This run uses the IHP SG13G2 PDK with a modified .lib file. The gates' delay, capacitance and power values were changed, so the results differ from those of the original IHP SG13G2. The other PDK files (.lef, .gds, wire RC) are unchanged.

**config.mk**
```make
export PLATFORM = ihp-sg13g2
export DESIGN_NAME = bus_1x16_loader_19bit
export DESIGN_NICKNAME = d
export VERILOG_FILES = /design/src/rtl/bus_1x16_loader_19bit.sv
export SDC_FILE = /design/constraint.sdc
export NUM_CORES = 1
export LEC_CHECK = 0
export BUFFER_PORTS_ARGS = -buffer_cell sg13g2_buf_2
export CORE_MARGIN = 24
export CORE_UTILIZATION = 63
export DETAILED_ROUTE_END_ITERATION = 6
export LIB_FILES = /design/modified/sg13g2_stdcell_typ_1p20V_25C.lib
export PLACE_DENSITY = 0.85
export SYNTH_ARGS = -nofsm -noshare
export SYNTH_HDL_FRONTEND = slang
export SYNTH_SLANG_ARGS = --single-unit
```
**constraint.sdc**
```tcl
create_clock -name clk -period 1.5 [get_ports clk]
set_input_delay 0.3 -clock clk [delete_from_list [all_inputs] [get_ports clk]]
set_output_delay 0.3 -clock clk [all_outputs]
set_load 0.02 [all_outputs]
```
**src/rtl/bus_1x16_loader_19bit.sv**
```systemverilog
// Bus loader: captures a shared 19-bit bus value into one of 16 registers
// through an IDLE -> WRITE -> ACK handshake, with a registered read port.
module bus_1x16_loader_19bit #(
    parameter int DATA_W = 19,
    parameter int CNT_W  = 8
) (
    input  logic              clk,
    input  logic              rst_n,
    input  logic [DATA_W-1:0] bus_data,
    input  logic              d3,
    input  logic              d2,
    input  logic              d1,
    input  logic              d0,
    input  logic              wr_req,
    output logic              busy,
    output logic              wr_ack,
    input  logic [3:0]        rd_sel,
    output logic [DATA_W-1:0] rd_data,
    output logic [3:0]        last_dest,
    output logic [CNT_W-1:0]  wr_count
);

    typedef enum logic [1:0] {
        IDLE  = 2'd0,
        WRITE = 2'd1,
        ACK   = 2'd2
    } state_t;

    state_t            state;
    state_t            next_state;
    logic              load_hold;
    logic              do_write;
    logic [DATA_W-1:0] hold_data;
    logic [3:0]        hold_dest;
    logic [DATA_W-1:0] regs [16];

    always_ff @(posedge clk or negedge rst_n) begin
        if (!rst_n) begin
            state <= IDLE;
        end else begin
            state <= next_state;
        end
    end

    // Requests are only looked at in IDLE, so anything arriving mid-handshake is dropped.
    always_comb begin
        next_state = state;
        load_hold  = 1'b0;
        do_write   = 1'b0;
        busy       = 1'b0;
        case (state)
            IDLE: begin
                if (wr_req) begin
                    load_hold  = 1'b1;
                    next_state = WRITE;
                end
            end
            WRITE: begin
                do_write   = 1'b1;
                busy       = 1'b1;
                next_state = ACK;
            end
            ACK: begin
                busy       = 1'b1;
                next_state = IDLE;
            end
            default: begin
                next_state = IDLE;
            end
        endcase
    end

    always_ff @(posedge clk or negedge rst_n) begin
        if (!rst_n) begin
            hold_data <= '0;
            hold_dest <= '0;
            rd_data   <= '0;
            last_dest <= '0;
            wr_count  <= '0;
            wr_ack    <= 1'b0;
            for (int i = 0; i < 16; i++) begin
                regs[i] <= '0;
            end
        end else begin
            // Non-blocking read of the array gives read-before-write on a shared index.
            rd_data <= regs[rd_sel];
            wr_ack  <= do_write;
            if (load_hold) begin
                hold_data <= bus_data;
                hold_dest <= {d3, d2, d1, d0};
            end
            if (do_write) begin
                regs[hold_dest] <= hold_data;
                last_dest       <= hold_dest;
                if (wr_count != '1) begin
                    wr_count <= wr_count + CNT_W'(1);
                end
            end
        end
    end

endmodule

```
**ihp-sg13g2_excerpts/config.mk**
```make
# From ihp-sg13g2/config.mk (excerpt)
# The design's config.mk overrides what is set with ?=.
export DONT_USE_CELLS += \
sg13g2_lgcp_1 \
sg13g2_sighold \
sg13g2_slgcp_1 \
sg13g2_dfrbp_2
export IO_PLACER_V ?= Metal2
export IO_PLACER_H ?= Metal3
export CORE_MARGIN ?= 17.5
export PLACE_DENSITY ?= 0.65
export MIN_ROUTING_LAYER    ?= Metal2
export MAX_ROUTING_LAYER    ?= Metal5
```
**ihp-sg13g2_excerpts/tech.lef**
```lef
# From ihp-sg13g2/lef/sg13g2_tech.lef (excerpt)
LAYER Metal2
  TYPE ROUTING ;
  DIRECTION VERTICAL ;
  PITCH 0.48 ;
  WIDTH 0.20 ;
END Metal2
LAYER Metal3
  TYPE ROUTING ;
  DIRECTION HORIZONTAL ;
  PITCH 0.42 ;
  WIDTH 0.20 ;
END Metal3
LAYER Metal4
  TYPE ROUTING ;
  DIRECTION VERTICAL ;
  PITCH 0.48 ;
  WIDTH 0.20 ;
END Metal4
LAYER Metal5
  TYPE ROUTING ;
  DIRECTION HORIZONTAL ;
  PITCH 0.42 ;
  WIDTH 0.20 ;
END Metal5
# From ihp-sg13g2/lef/sg13g2_stdcell.lef (excerpt)
SITE CoreSite
  CLASS CORE ;
  SIZE 0.48 BY 3.78 ;
END CoreSite
```
**ihp-sg13g2_excerpts/setRC.tcl**
```tcl
# From ihp-sg13g2/setRC.tcl (excerpt)
# kohm/um and pF/um, for estimates until the routed wires are extracted.
set_layer_rc -layer Metal2 -resistance 2.53519E-03 -capacitance 1.69121E-04
set_layer_rc -layer Metal3 -resistance 1.54329E-03 -capacitance 1.82832E-04
set_layer_rc -layer Metal4 -resistance 6.31424E-04 -capacitance 1.66454E-04
set_layer_rc -layer Metal5 -resistance 6.84051E-04 -capacitance 8.57431E-05
set_wire_rc -signal -resistance 2.07259E-03 -capacitance 1.73072E-04
set_wire_rc -clock -resistance 2.48603E-03 -capacitance 1.44812E-04
```
**ihp-sg13g2_excerpts/modified/cells.lib**
```liberty
/* modified .lib (not the original values) */
/* An excerpt, not the whole library; the values are the modified ones that the flow read. Cells:
   for some kinds of gate, the type with the most instances after synthesis (run 1). Some cells of
   the worst setup path after synthesis (run 1) are included. Some of that path's arcs have their
   delay table, with only the index points near the path's slews and loads. Where several tables fit
   an arc's edges, the slowest sets its delay; tables that set no delay on this path are left out.
   The other tables are samples, cut to their first index points. Other cells, attributes and tables
   are omitted. */
/* /design/modified/sg13g2_stdcell_typ_1p20V_25C.lib (modified) */
library (sg13g2_stdcell_typ_1p20V_25C) {
  delay_model : table_lookup;
  capacitive_load_unit (1,pf);
  leakage_power_unit : "1pW";
  time_unit : "1ns";
  voltage_unit : "1V";
  nom_voltage : 1.2;
  power_lut_template (POWER_7x7ds1) {
    variable_1 : input_transition_time;
    variable_2 : total_output_net_capacitance;
  }
  lu_table_template (TIMING_DELAY_7x7ds1) {
    variable_1 : input_net_transition;
    variable_2 : total_output_net_capacitance;
  }
  power_lut_template (passive_POWER_7x1ds1) {
    variable_1 : input_transition_time;
  }
  cell (sg13g2_a22oi_1) {
    area : 10.8486;
    cell_leakage_power : 113.869;
    pin (Y) {
      direction : "output";
      function : "!((A1*A2)+(B1*B2))";
      max_capacitance : 0.3;
      timing () {
        related_pin : "B1";
        timing_sense : negative_unate;
        timing_type : combinational;
        when : "(A1 * !A2)";
        cell_rise (TIMING_DELAY_7x7ds1) {
          index_1 ("0.0186, 0.0966");
          index_2 ("0.001, 0.0234");
          values ( \
            "0.0381982, 0.126821", \
            "0.0586877, 0.150902" \
          );
        }
      }
      internal_power () {
        related_pin : "B2";
        rise_power (POWER_7x7ds1) {
          index_1 ("0.0186, 0.0966, 0.174");
          index_2 ("0.001, 0.0234, 0.039");
          values ( \
            "0.00360572, 0.0039462, 0.00392977", \
            "0.00323674, 0.00363113, 0.00371532", \
            "0.00330976, 0.00360408, 0.00359219" \
          );
        }
      }
    }
    pin (A1) {
      direction : "input";
      capacitance : 0.00276221;
      rise_capacitance : 0.00274171;
      fall_capacitance : 0.00278272;
    }
    pin (A2) {
      direction : "input";
      capacitance : 0.00275516;
      rise_capacitance : 0.00280088;
      fall_capacitance : 0.00270945;
    }
    pin (B1) {
      direction : "input";
      capacitance : 0.0027037;
      rise_capacitance : 0.00282579;
      fall_capacitance : 0.00258162;
    }
    pin (B2) {
      direction : "input";
      capacitance : 0.0026837;
      rise_capacitance : 0.00274012;
      fall_capacitance : 0.00262728;
    }
  }
  cell (sg13g2_and4_1) {
    area : 14.5152;
    cell_leakage_power : 153.428;
    pin (X) {
      direction : "output";
      function : "(A*B*C*D)";
      max_capacitance : 0.3;
      timing () {
        related_pin : "A";
        timing_sense : positive_unate;
        timing_type : combinational;
        cell_rise (TIMING_DELAY_7x7ds1) {
          index_1 ("0.0186, 0.0966, 0.174");
          index_2 ("0.001, 0.0234, 0.039");
          values ( \
            "0.0694076, 0.119956, 0.147753", \
            "0.0877546, 0.138722, 0.166469", \
            "0.102739, 0.154266, 0.182198" \
          );
        }
      }
    }
    pin (A) {
      direction : "input";
      capacitance : 0.00248826;
      rise_capacitance : 0.00247422;
      fall_capacitance : 0.0025023;
    }
    pin (B) {
      direction : "input";
      capacitance : 0.00262058;
      rise_capacitance : 0.00265677;
      fall_capacitance : 0.00258438;
    }
    pin (C) {
      direction : "input";
      capacitance : 0.00261575;
      rise_capacitance : 0.00266172;
      fall_capacitance : 0.00256978;
    }
    pin (D) {
      direction : "input";
      capacitance : 0.00262411;
      rise_capacitance : 0.00267999;
      fall_capacitance : 0.00256822;
    }
  }
  cell (sg13g2_buf_1) {
    area : 7.2576;
    cell_leakage_power : 127.968;
    pin (X) {
      direction : "output";
      function : "A";
      max_capacitance : 0.3;
    }
    pin (A) {
      direction : "input";
      capacitance : 0.00205968;
      rise_capacitance : 0.00208638;
      fall_capacitance : 0.00203299;
    }
  }
  cell (sg13g2_buf_8) {
    area : 23.5872;
    pin (X) {
      direction : "output";
      function : "A";
      max_capacitance : 2.4;
      timing () {
        related_pin : "A";
        timing_sense : positive_unate;
        timing_type : combinational;
        cell_rise (TIMING_DELAY_7x7ds1) {
          index_1 ("0.0186, 0.0966");
          index_2 ("0.001, 0.1872, 0.312");
          values ( \
            "0.0525182, 0.120988, 0.162223", \
            "0.0880578, 0.157633, 0.198728" \
          );
        }
      }
    }
    pin (A) {
      direction : "input";
      capacitance : 0.00779486;
      rise_capacitance : 0.00792505;
      fall_capacitance : 0.00766468;
    }
  }
  cell (sg13g2_dfrbpq_1) {
    area : 48.9888;
    cell_leakage_power : 617.724;
    pin (Q) {
      direction : "output";
      function : "IQ";
      max_capacitance : 0.3;
      timing () {
        related_pin : "CLK";
        timing_sense : non_unate;
        timing_type : rising_edge;
        cell_rise (TIMING_DELAY_7x7ds1) {
          index_1 ("0.0186, 0.0966, 0.174");
          index_2 ("0.001, 0.0234");
          values ( \
            "0.0797191, 0.112994", \
            "0.0988803, 0.132448", \
            "0.111972, 0.145478" \
          );
        }
      }
    }
    pin (CLK) {
      direction : "input";
      capacitance : 0.00279738;
      rise_capacitance : 0.00299904;
      fall_capacitance : 0.0025621;
      internal_power () {
        rise_power (passive_POWER_7x1ds1) {
          index_1 ("0.0186, 0.0966, 0.174");
          values ( \
            "0.0115991, 0.0111935, 0.0112212" \
          );
        }
      }
    }
    pin (D) {
      direction : "input";
      capacitance : 0.00143382;
      rise_capacitance : 0.00142363;
      fall_capacitance : 0.00144402;
    }
    pin (RESET_B) {
      direction : "input";
      capacitance : 0.00513753;
      rise_capacitance : 0.00514756;
      fall_capacitance : 0.00512916;
    }
    ff (IQ,IQN) {
      clear : "RESET_B'";
      clocked_on : "CLK";
      next_state : "D";
    }
  }
  cell (sg13g2_inv_1) {
    area : 5.4432;
    cell_leakage_power : 107.735;
    pin (Y) {
      direction : "output";
      function : "!(A)";
      max_capacitance : 0.3;
      timing () {
        related_pin : "A";
        timing_sense : negative_unate;
        timing_type : combinational;
        cell_rise (TIMING_DELAY_7x7ds1) {
          index_1 ("0.0186, 0.0966");
          index_2 ("0.001, 0.0234, 0.039");
          values ( \
            "0.0191252, 0.0789541, 0.119167", \
            "0.0370451, 0.118462, 0.160278" \
          );
        }
      }
    }
    pin (A) {
      direction : "input";
      capacitance : 0.00249468;
      rise_capacitance : 0.0025397;
      fall_capacitance : 0.00244967;
    }
  }
  cell (sg13g2_mux2_1) {
    area : 18.144;
    cell_leakage_power : 347.338;
    pin (X) {
      direction : "output";
      function : "(!S*A0)+(S*A1)";
      max_capacitance : 0.3;
      internal_power () {
        related_pin : "S";
        rise_power (POWER_7x7ds1) {
          index_1 ("0.0186, 0.0966, 0.174");
          index_2 ("0.001, 0.0234, 0.039");
          values ( \
            "0.0144321, 0.0150372, 0.0150809", \
            "0.0142868, 0.0148613, 0.0149542", \
            "0.0142372, 0.0146991, 0.0147971" \
          );
        }
      }
    }
    pin (A0) {
      direction : "input";
      capacitance : 0.00300299;
      rise_capacitance : 0.00304885;
      fall_capacitance : 0.00295713;
    }
    pin (A1) {
      direction : "input";
      capacitance : 0.00311538;
      rise_capacitance : 0.00316105;
      fall_capacitance : 0.00306971;
    }
    pin (S) {
      direction : "input";
      capacitance : 0.00545433;
      rise_capacitance : 0.00550432;
      fall_capacitance : 0.00540435;
    }
  }
  cell (sg13g2_mux4_1) {
    area : 38.1024;
    pin (X) {
      direction : "output";
      function : "(A0*(!S0*!S1))+(A1*(S0*!S1))+(A2*(!S0*S1))+(A3*(S0*S1))";
      max_capacitance : 0.3;
      timing () {
        related_pin : "S0";
        timing_sense : negative_unate;
        timing_type : combinational;
        when : "(A2 * !A3 * S1)";
        cell_fall (TIMING_DELAY_7x7ds1) {
          index_1 ("0.0966, 0.174");
          index_2 ("0.001, 0.0234");
          values ( \
            "0.143001, 0.192291", \
            "0.158408, 0.207644" \
          );
        }
      }
    }
    pin (A0) {
      direction : "input";
      capacitance : 0.00300499;
      rise_capacitance : 0.00305195;
      fall_capacitance : 0.00295803;
    }
    pin (A1) {
      direction : "input";
      capacitance : 0.00298052;
      rise_capacitance : 0.00302459;
      fall_capacitance : 0.00293646;
    }
    pin (A2) {
      direction : "input";
      capacitance : 0.00300353;
      rise_capacitance : 0.00304862;
      fall_capacitance : 0.00295844;
    }
    pin (A3) {
      direction : "input";
      capacitance : 0.00307023;
      rise_capacitance : 0.00311406;
      fall_capacitance : 0.0030264;
    }
    pin (S0) {
      direction : "input";
      capacitance : 0.00890868;
      rise_capacitance : 0.0106171;
      fall_capacitance : 0.00720025;
    }
    pin (S1) {
      direction : "input";
      capacitance : 0.00541949;
      rise_capacitance : 0.00547916;
      fall_capacitance : 0.00535982;
    }
  }
  cell (sg13g2_nand2_1) {
    area : 7.2576;
    cell_leakage_power : 77.1833;
    pin (Y) {
      direction : "output";
      function : "!(A*B)";
      max_capacitance : 0.3;
      timing () {
        related_pin : "A";
        timing_sense : negative_unate;
        timing_type : combinational;
        cell_fall (TIMING_DELAY_7x7ds1) {
          index_1 ("0.0186, 0.0966, 0.174");
          index_2 ("0.001, 0.0234");
          values ( \
            "0.0202, 0.0831751", \
            "0.0354639, 0.110951", \
            "0.0440677, 0.134803" \
          );
        }
      }
    }
    pin (A) {
      direction : "input";
      capacitance : 0.00225103;
      rise_capacitance : 0.00228356;
      fall_capacitance : 0.00221849;
    }
    pin (B) {
      direction : "input";
      capacitance : 0.00232293;
      rise_capacitance : 0.0024149;
      fall_capacitance : 0.00223096;
    }
  }
  cell (sg13g2_nor2_1) {
    area : 7.2576;
    cell_leakage_power : 106.971;
    pin (Y) {
      direction : "output";
      function : "!(A+B)";
      max_capacitance : 0.3;
      timing () {
        related_pin : "A";
        timing_sense : negative_unate;
        timing_type : combinational;
        cell_rise (TIMING_DELAY_7x7ds1) {
          index_1 ("0.0186, 0.0966, 0.174");
          index_2 ("0.001, 0.0234");
          values ( \
            "0.0268467, 0.110667", \
            "0.0419908, 0.130586", \
            "0.0502195, 0.147965" \
          );
        }
      }
    }
    pin (A) {
      direction : "input";
      capacitance : 0.00234132;
      rise_capacitance : 0.00231938;
      fall_capacitance : 0.00236327;
    }
    pin (B) {
      direction : "input";
      capacitance : 0.00224768;
      rise_capacitance : 0.00230443;
      fall_capacitance : 0.00219091;
    }
  }
  cell (sg13g2_o21ai_1) {
    area : 9.072;
    cell_leakage_power : 172.23;
    pin (Y) {
      direction : "output";
      function : "!((A1+A2)*B1)";
      max_capacitance : 0.3;
      timing () {
        related_pin : "A1";
        timing_sense : negative_unate;
        timing_type : combinational;
        cell_rise (TIMING_DELAY_7x7ds1) {
          index_1 ("0.0186, 0.0966, 0.174");
          index_2 ("0.001, 0.0234");
          values ( \
            "0.0421101, 0.140885", \
            "0.0600694, 0.1613", \
            "0.0717469, 0.178772" \
          );
        }
      }
    }
    pin (A1) {
      direction : "input";
      capacitance : 0.00357384;
      rise_capacitance : 0.00367203;
      fall_capacitance : 0.00347566;
    }
    pin (A2) {
      direction : "input";
      capacitance : 0.00354104;
      rise_capacitance : 0.00373919;
      fall_capacitance : 0.00334288;
    }
    pin (B1) {
      direction : "input";
      capacitance : 0.00340221;
      rise_capacitance : 0.0034976;
      fall_capacitance : 0.00330682;
    }
  }
  cell (sg13g2_or3_1) {
    area : 12.7008;
    cell_leakage_power : 213.365;
    pin (X) {
      direction : "output";
      function : "(A+B+C)";
      max_capacitance : 0.3;
      timing () {
        related_pin : "A";
        timing_sense : positive_unate;
        timing_type : combinational;
        cell_rise (TIMING_DELAY_7x7ds1) {
          index_1 ("0.0186, 0.0966, 0.174");
          index_2 ("0.001, 0.0234, 0.039");
          values ( \
            "0.0613286, 0.125587, 0.167112", \
            "0.10017, 0.164803, 0.20629", \
            "0.126577, 0.192248, 0.233698" \
          );
        }
      }
    }
    pin (A) {
      direction : "input";
      capacitance : 0.00300931;
      rise_capacitance : 0.00302158;
      fall_capacitance : 0.00299705;
    }
    pin (B) {
      direction : "input";
      capacitance : 0.00293205;
      rise_capacitance : 0.00297468;
      fall_capacitance : 0.00288942;
    }
    pin (C) {
      direction : "input";
      capacitance : 0.00278757;
      rise_capacitance : 0.00289929;
      fall_capacitance : 0.00267586;
    }
  }
  cell (sg13g2_xor2_1) {
    area : 14.5152;
    cell_leakage_power : 304.948;
    pin (X) {
      direction : "output";
      function : "(A^B)";
      max_capacitance : 0.3;
      timing () {
        related_pin : "A";
        timing_sense : non_unate;
        timing_type : combinational;
        cell_rise (TIMING_DELAY_7x7ds1) {
          index_1 ("0.0186, 0.0966");
          index_2 ("0.001, 0.0234, 0.039");
          values ( \
            "0.0499173, 0.162067, 0.238878", \
            "0.0742387, 0.190202, 0.267263" \
          );
        }
      }
    }
    pin (A) {
      direction : "input";
      capacitance : 0.00448131;
      rise_capacitance : 0.00453465;
      fall_capacitance : 0.00442797;
    }
    pin (B) {
      direction : "input";
      capacitance : 0.00400578;
      rise_capacitance : 0.00406908;
      fall_capacitance : 0.00394247;
    }
  }
}
```
Results with the modified .lib:
# Use of the excerpt's cells after synthesis (run 1)
# synth_cells_by_type
cell_type,count,area_um2
dfrbpq_1,361,17685.0
mux2_1,333,6042.0
mux4_1,76,2895.8
buf_1,54,391.9
a22oi_1,38,412.2
nand2_1,24,174.2
buf_8,18,424.6
nor2_1,15,108.9
xor2_1,3,43.5
inv_1,3,16.3
or3_1,2,25.4
and4_1,1,14.5
o21ai_1,1,9.1
types not in the excerpt (16),63,762.0
total,992,29005.4

# Worst setup path after synthesis (run 1), arc by arc
# OpenSTA, ideal clock, no wires.
# synth_launch
path_type,input to register
input_arrival_ns,0.3000
# synth_arcs
cell_type,arc,edge_in_out,in_slew_ns,fanout,load_pF,cell_delay_ns
buf_1,A to X,rise to rise,0.0000,4,0.0152,0.0782
buf_8,A to X,rise to rise,0.0665,10,0.0767,0.1024
buf_2,A to X,rise to rise,0.0494,10,0.0753,0.1705
mux4_1,S0 to X,rise to fall,0.1521,1,0.0026,0.1575
a22oi_1,B1 to Y,fall to rise,0.0235,1,0.0023,0.0446
nand2_1,A to Y,rise to fall,0.0416,1,0.0014,0.0260
# synth_path_end
arrival_ns,0.8794
t_required_ns,1.4404
path_slack_ns,0.5611

Results with the modified .lib:
==> results summary, run 1 <==
The flow ran to the end, and the final reports show no timing, DRC or antenna violations. In the global route stage, overall resource usage came out at 0.0958. The floorplan step defined a core boundary enclosing 45400 um2. The final antenna diode count came out at 0. The capturing element type of the critical path is a flop. Ranked by total cell area, the synthesized netlist is headed by sg13g2_dfrbpq_1, sg13g2_mux2_1, sg13g2_mux4_1, sg13g2_buf_8, sg13g2_a22oi_1. From bottom edge to top edge, the die measures 263 um. The number of setup buffers added after CTS is 0. The post-detailed-route via-to-cell ratio is 7.47. The count of cells in the finished layout, fillers not included, comes to 1201.

The per-instance average area after synthesis came out at 29.2 um2. The fraction of synthesized cell area taken by the top area cell type is 0.610. The total length of routed Metal4 wires came out at 784 um. The number of gates resized after CTS was 0. Setup repair after global routing left no endpoint under its margin. The kind of critical path is flop to flop.

The final worst slack came out at 384 ps. The area of the die came out at 68900 um2. The number of warnings printed during yosys synthesis came out at 1. The total count of hold-check failures in the final report came out at 0.

The Metal2 wire length is 26000 um. The max-slew violation count is 0. The worst setup path is launched from a flop.

The number of nets in the synthesized netlist is 1022. The number of buffers created by CTS is 55. The commonest cells after synthesis are sg13g2_dfrbpq_1, sg13g2_mux2_1, sg13g2_mux4_1, sg13g2_buf_1, sg13g2_a22oi_1. The final cycle utilization of the critical path is 0.744. The tightest min-delay check is of the primary input to flop type.

Max-cap violations in this run came to 0. The post-synth design cell area came out at 29000 um2. The number of levels in the clock H-tree came out at 3.

The site row count is 56. The maximum fanout along the worst path came out at 7. In the final layout, the share of cells above drive strength 1 is 0.152. The startpoint identified for the worst register-to-register timing path is state[1]. After detailed placement, the design holds a cell count of 1142. The number of detailed-routing iterations run before antenna repair is 5.

The share of the Yosys chip area taken by registers is 0.610. The slew of the pin with the lowest slew margin is 382 ps. The gate count after technology mapping is 992. Buffers inserted to repair hold after CTS numbered 0.

The later pin in the worst-skew pair is clocked with a latency of 290 ps. The pin count of the biggest net entering global routing is 9. The final wirelength came out at 50300 um.

The flow inserted 0 tap cells. The number of max-fanout violations in the final report was 0. The total number of vias is 8966. The count of fill cells added during filler insertion is 1649.

The worst register-to-register path ends at regs[120]. The starting DRC count in detailed routing came out at 428. Among all cell types in the netlist, the one instantiated most often is sg13g2_dfrbpq_1.

The required time of the critical path is 1720 ps. CTS placed an instance of sg13g2_buf_8 at the clock tree root. Counting every sink on the clock net gives 361. For this run, the post-layout net count is 1229. The number of nets still failing antenna checks after routing is 0. The synthesis-stage register bit count is 361.

The routed wire length per instance came out at 41.9 um. The I/O pin count is 63. The fraction of the core area covered by cells at the end of the flow is 0.713. The critical path ends at regs[120].

Compared with the post-synthesis result, the final layout area differs by 11.6%. The detailed-route DRC error count is 0. TritonCTS built the clock tree.

The routability-driven placement congestion ratio is 0.504. The worst max-slew margin expressed relative to the limit came out at 0.848. The die width came out at 263 um. Counting distinct cell types in the post-synthesis netlist gives 29.

The cell type contributing the most total cell area after synthesis is sg13g2_dfrbpq_1. The reg2reg setup slack is 380 ps. The analysis attributes to cell leakage a power of 1.70 uW.

The setup slack after placement is 344 ps. The setup total negative slack came out at 0 ps. Setup violations remaining at the end of the flow were counted as 0. After clock tree synthesis, the clock-pin slew on the worst setup and hold paths is 20 ps. The number of antenna violations at the first check in global routing is 0. Global routing finished with a remaining overflow of 0. The total of buffers placed on input and output ports came out at 62.

The worst endpoint data arrival time is 1340 ps. The via count of the first global-routing pass is 9909. The routed length on Metal3 came out at 23500 um. The minimum hold slack is 140 ps.

The number of cells traversed by the worst register-to-register path is 6. The effective utilization at floorplan came out at 0.639. The maximum vdd ir drop is 25500 uV. The minimum period implied by the final worst setup slack is 1120 ps.

The half-perimeter wire length after placement is 35600 um. No sink is reached through more buffers than the 3 on the longest clock path. In this run the worst setup path begins at state[1]. For this run, the leading register cell type out of synthesis is sg13g2_dfrbpq_1. The areal power density over the cells came out at 1140 nW/um2.

The maximum clock frequency is 0.896 GHz. Across the routed clock network, the largest skew measured is 7.20 ps. The first-pass GRT wire length is 76800 um.
-- area by class of cell --
| type | count | area (um2) | share of cell area |
|---|---|---|---|
| clock buffer | 57 | 2390 | 0.0738 |
| clock inverter | 2 | 23.6 | 0.000729 |
| inverter | 4 | 27.2 | 0.000841 |
| multi-input combinational | 521 | 10000 | 0.310 |
| sequential | 361 | 17700 | 0.546 |
| timing repair buffer | 256 | 2220 | 0.0687 |
-- per-layer routing --
layer,up-vias,share of wire,GRT usage
Metal1,4437,-,-
Metal2,4413,0.52,0.230
Metal3,114,0.47,0.159
Metal4,2,0.016,0.00144
Metal5,-,0.00028,0
-- layout by cell type, fill, tap and decap left out --
cell type / Yosys / layout
sg13g2_buf_16: 1 / 48
sg13g2_or3_1: 2 / 2
sg13g2_o21ai_1: 1 / 1
sg13g2_nand2b_2: 1 / 1
sg13g2_nor3_2: 1 / 1
sg13g2_a21o_1: 1 / 1
sg13g2_and4_1: 1 / 1
sg13g2_buf_4: 20 / 8
sg13g2_inv_8: 0 / 1
sg13g2_mux4_1: 76 / 76
sg13g2_nor3_1: 5 / 5
sg13g2_inv_4: 1 / 1
sg13g2_nand3b_1: 5 / 5
sg13g2_xor2_1: 3 / 3
sg13g2_mux2_1: 333 / 333
sg13g2_nand3_1: 5 / 5
sg13g2_and2_1: 1 / 1
sg13g2_a22oi_1: 38 / 38
sg13g2_and3_1: 1 / 1
sg13g2_dfrbpq_1: 361 / 361
sg13g2_buf_8: 18 / 16
sg13g2_nand2_1: 24 / 24
sg13g2_buf_1: 54 / 135
sg13g2_nor2b_1: 3 / 3
sg13g2_xnor2_1: 1 / 1
sg13g2_buf_2: 13 / 106
sg13g2_nand2b_1: 2 / 2
sg13g2_nor2_1: 15 / 15
sg13g2_inv_1: 3 / 4
sg13g2_a21oi_1: 2 / 2
-- cells by family (layout without fill, tap and decap cells) --
logic type	Yosys count	after routing	synth area share
AOI/OAI and AO/OA	42	42	0.0156
xor gates and xnor gates	4	4	0.00200
buffers and inverters	110	319	0.0447
and+or+nand+nor	66	66	0.0198
muxes	409	409	0.308
DFF	361	361	0.610
-- registers in the layout (all words and copies together) (netlist names) --
register,flops
hold_dest,4
wr_count,8
wr_ack,1
state,2
rd_data,19
last_dest,4
hold_data,19
regs,304
-- power by group --
group | switching (uW) | internal (uW)
Combinational | 1780 | 4530
Sequential | 1540 | 19200
Clock | 2650 | 7220
Total | 5960 | 30900
-- stage by stage --
step           cell area (um2)  power (uW)
6_report                 32400       36900
5_1_grt                  32400       37900
4_1_cts                  32400       36900
3_5_place_dp             30000       27000
3_3_place_gp             30000       26700
2_1_floorplan            29000       25300
-- worst max-delay path, cell delays in order (launching register included) --
cell	delay, ps
sg13g2_dfrbpq_1	90
sg13g2_nand2b_2	100
sg13g2_inv_4	40
sg13g2_nand3b_1	140
sg13g2_nor2_1	280
sg13g2_buf_2	260
sg13g2_mux2_1	130
-- worst min-delay path by stage --
stage	from	to	cells past startpoint
finish	bus_data[9]	hold_data[9]	2
global route	bus_data[14]	hold_data[14]	2
CTS	bus_data[4]	hold_data[4]	2
detailed placement	wr_count[2]	wr_count[2]	1
global placement	wr_count[2]	wr_count[2]	1
floorplan	state[0]	wr_ack	2
No activity file was read; power rests on OpenSTA's default activity.
==> run 2: changes to the inputs <==
Settings changed: CORE_UTILIZATION 63 to 60, PLACE_DENSITY 0.85 to 0.82.
Clock period 1.5 ns to 1.1 ns, I/O delays scaled along.
Results with the modified .lib:
==> results summary, run 2 (synthesis gave the netlist of run 1 again) <==
The run finished with clean final reports. The worst max-slew margin expressed relative to the limit is 0.875 (+0.0268). The number of cells traversed by the worst register-to-register path is 6 (unchanged). The final-stage net count came out at 1249 (+1.6%). The critical path starts at state[1]. In this run the critical register-to-register path is captured at regs[8]. The minimum period implied by the final worst setup slack came out at 961 ps (-155 ps). The I/O pin count was 63 (unchanged). The routed wire length per instance is 41.9 um (about the same). The number of buffers created by CTS is 55 (unchanged).

The number of clock sinks came to 361 (unchanged). In the layout the commonest cells are sg13g2_dfrbpq_1, sg13g2_mux2_1, sg13g2_buf_2. The first-pass GRT wire length came out at 77500 um (+0.98%). The reg2reg setup slack came out at 140 ps (-240 ps).

The ratio of cells with drive above 1 in the final layout came out at 0.186 (+0.0344). The final cycle utilization of the critical path is 0.874 (+0.130). The startpoint identified for the worst register-to-register timing path is state[1].

The overall power after layout came to 50400 uW (+37%). The setup violation total in the final timing report came out at 0 (unchanged). The remaining global-route overflow is 0 (unchanged). The number of max-fanout violations in the final report came to 0 (unchanged). The cell at the root of the clock tree is sg13g2_buf_8. The final antenna diode count is 0 (unchanged). The overall fraction of global-route tracks in use came out at 0.0925 (-0.00324). The number of max-cap violations came out at 0 (unchanged). The buffer levels on the longest clock path is 3 (unchanged). The slew of the pin with the lowest slew margin is 315 ps (-67.2 ps).

The routability-driven placement congestion ratio came to 0.506 (+0.38%). The half-perimeter wire length after placement is 37100 um (+4.0%). The via count of the first global-routing pass is 10100 (+1.8%). The number of nets still failing antenna checks after routing was 0 (unchanged).

The area of the die was 71800 um2 (+4.1%). Leaving out fill and tap cells, the most frequent cell in the layout is sg13g2_dfrbpq_1. The clock transition time at the flip-flop clock pins of the worst setup and hold paths is 20 ps (about the same). The total of buffers placed on input and output ports came out at 62 (unchanged). The number of antenna violations at the first check in global routing is 0 (unchanged). The post-CTS setup-driven buffer insertion count came to 0 (unchanged).

The setup total negative slack is 0 ps (unchanged). The leakage power figure is 1.87 uW (+10%). The register with the most flip-flops in the final layout is regs. The largest registers in the layout are regs x304, hold_data x19, rd_data x19.

In this run the worst hold path is classified as primary input to flop. The required time of the critical path came out at 1320 ps (-400 ps). The area growth from synthesis to layout came out at 13.4%. The number of standard cells in the layout, taps in and fillers out is 1221 (+1.7%).

The hold-critical path depth came out at 2 (unchanged). The setup path with the least slack is of type flop to flop. Setup repair after global routing left no endpoint under its margin. The total count of hold-check failures in the final report is 0 (unchanged).

STA classifies the critical path endpoint as a flop. The areal power density over the cells is 1530 nW/um2 (+34%). The well tap count came out at 0 (unchanged). TritonCTS built the clock tree. The final wirelength is 51100 um (+1.6%). The core area came out at 47400 um2 (+4.3%).

The worst endpoint data arrival time came to 1180 ps (-160 ps). For hold timing, the worst endpoint is hold_data[0]. The maximum vdd ir drop came out at 12500 uV (-51%). The detailed-route DRC error count is 0 (unchanged). The maximum clock frequency is 1.04 GHz (+16%). The worst setup path is launched from a flop. The clock latency on the worst-skew pair came out at 290 ps (about the same). The post-CTS resize count is 0 (unchanged). The cell count after placement came out at 1162 (+1.8%). The pin count of the biggest net entering global routing came out at 9 (unchanged). The post-route clock skew is 11.3 ps (+4.11 ps). The die span in y is 268 um (+2.0%).

The total number of vias came out at 9138 (+1.9%). The starting DRC count in detailed routing is 431 (+0.70%). The max-slew violation count is 0 (unchanged). The maximum fanout along the worst path is 6 (-1). The minimum hold slack is 52.3 ps (-87.6 ps). The number of levels in the clock H-tree came out at 3 (unchanged).

The count of fill cells added during filler insertion came out at 1762 (+6.9%). The number of detailed-routing iterations run before antenna repair came out at 4 (-1). The post-detailed-route via-to-cell ratio is 7.48 (+0.25%).

The worst min-delay path startpoint is bus_data[0]. The flip-flop count of the largest register, all copies and words added came out at 304 (unchanged). The site row count is 57 (+1.8%). The die width is 268 um (+2.0%). The effective utilization at floorplan was 0.612 (-0.0263). The number of buffers added to fix hold violations after cts came out at 0 (unchanged).
run 2: routing by layer:
metal   global-route usage  up-vias  wire length (um)
Metal1                   -     4472                 -
Metal2               0.220     4502             26000
Metal3               0.155      164             24200
Metal4            0.000834        0               977
Metal5                   0        -                 0
run 2: where the power goes:
| part | internal (uW) | switching, uW |
|---|---|---|
| logic | 6270 | 2370 |
| clock network | 9850 | 3610 |
| registers | 26100 | 2150 |
run 2: worst max-delay path by stage:
stage | slack [ps] | cells past startpoint | endpoint
5_1_grt | 60 | 6 | regs[15]
3_5_place_dp | 120 | 6 | rd_data[2]
4_1_cts | 130 | 6 | regs[0]
3_3_place_gp | 130 | 6 | rd_data[2]
6_report | 140 | 6 | regs[8]
2_1_floorplan | 240 | 6 | rd_data[11]
run 2: area by class of cell:
cell class                      count  area, um2  area share
Sequential cell                   361      17700       0.538
Timing Repair Buffer              276       2730      0.0831
Inverter                            4       27.2    0.000828
Clock inverter                      2       23.6    0.000717
Clock buffer                       57       2390      0.0727
Multi-Input combinational cell    521      10000       0.305
run 2: metrics by stage:
| stage | utilization | worst slack (ps) | area, um2 |
|---|---|---|---|
| 2_1_floorplan | - | 241 | 29000 |
| 3_3_place_gp | 0.643 | 127 | 30500 |
| 3_5_place_dp | 0.643 | 118 | 30500 |
| 4_1_cts | 0.694 | 128 | 32900 |
| 5_1_grt | 0.694 | 59.1 | 32900 |
| 6_report | 0.694 | 139 | 32900 |
run 2: critical path, cell delays in order, from the launching register on:
cell and delay (ps):
sg13g2_dfrbpq_1 90, sg13g2_nand2b_2 90, sg13g2_inv_4 40, sg13g2_nand3_1 90
sg13g2_nor2_1 260, sg13g2_buf_4 210, sg13g2_mux2_1 100
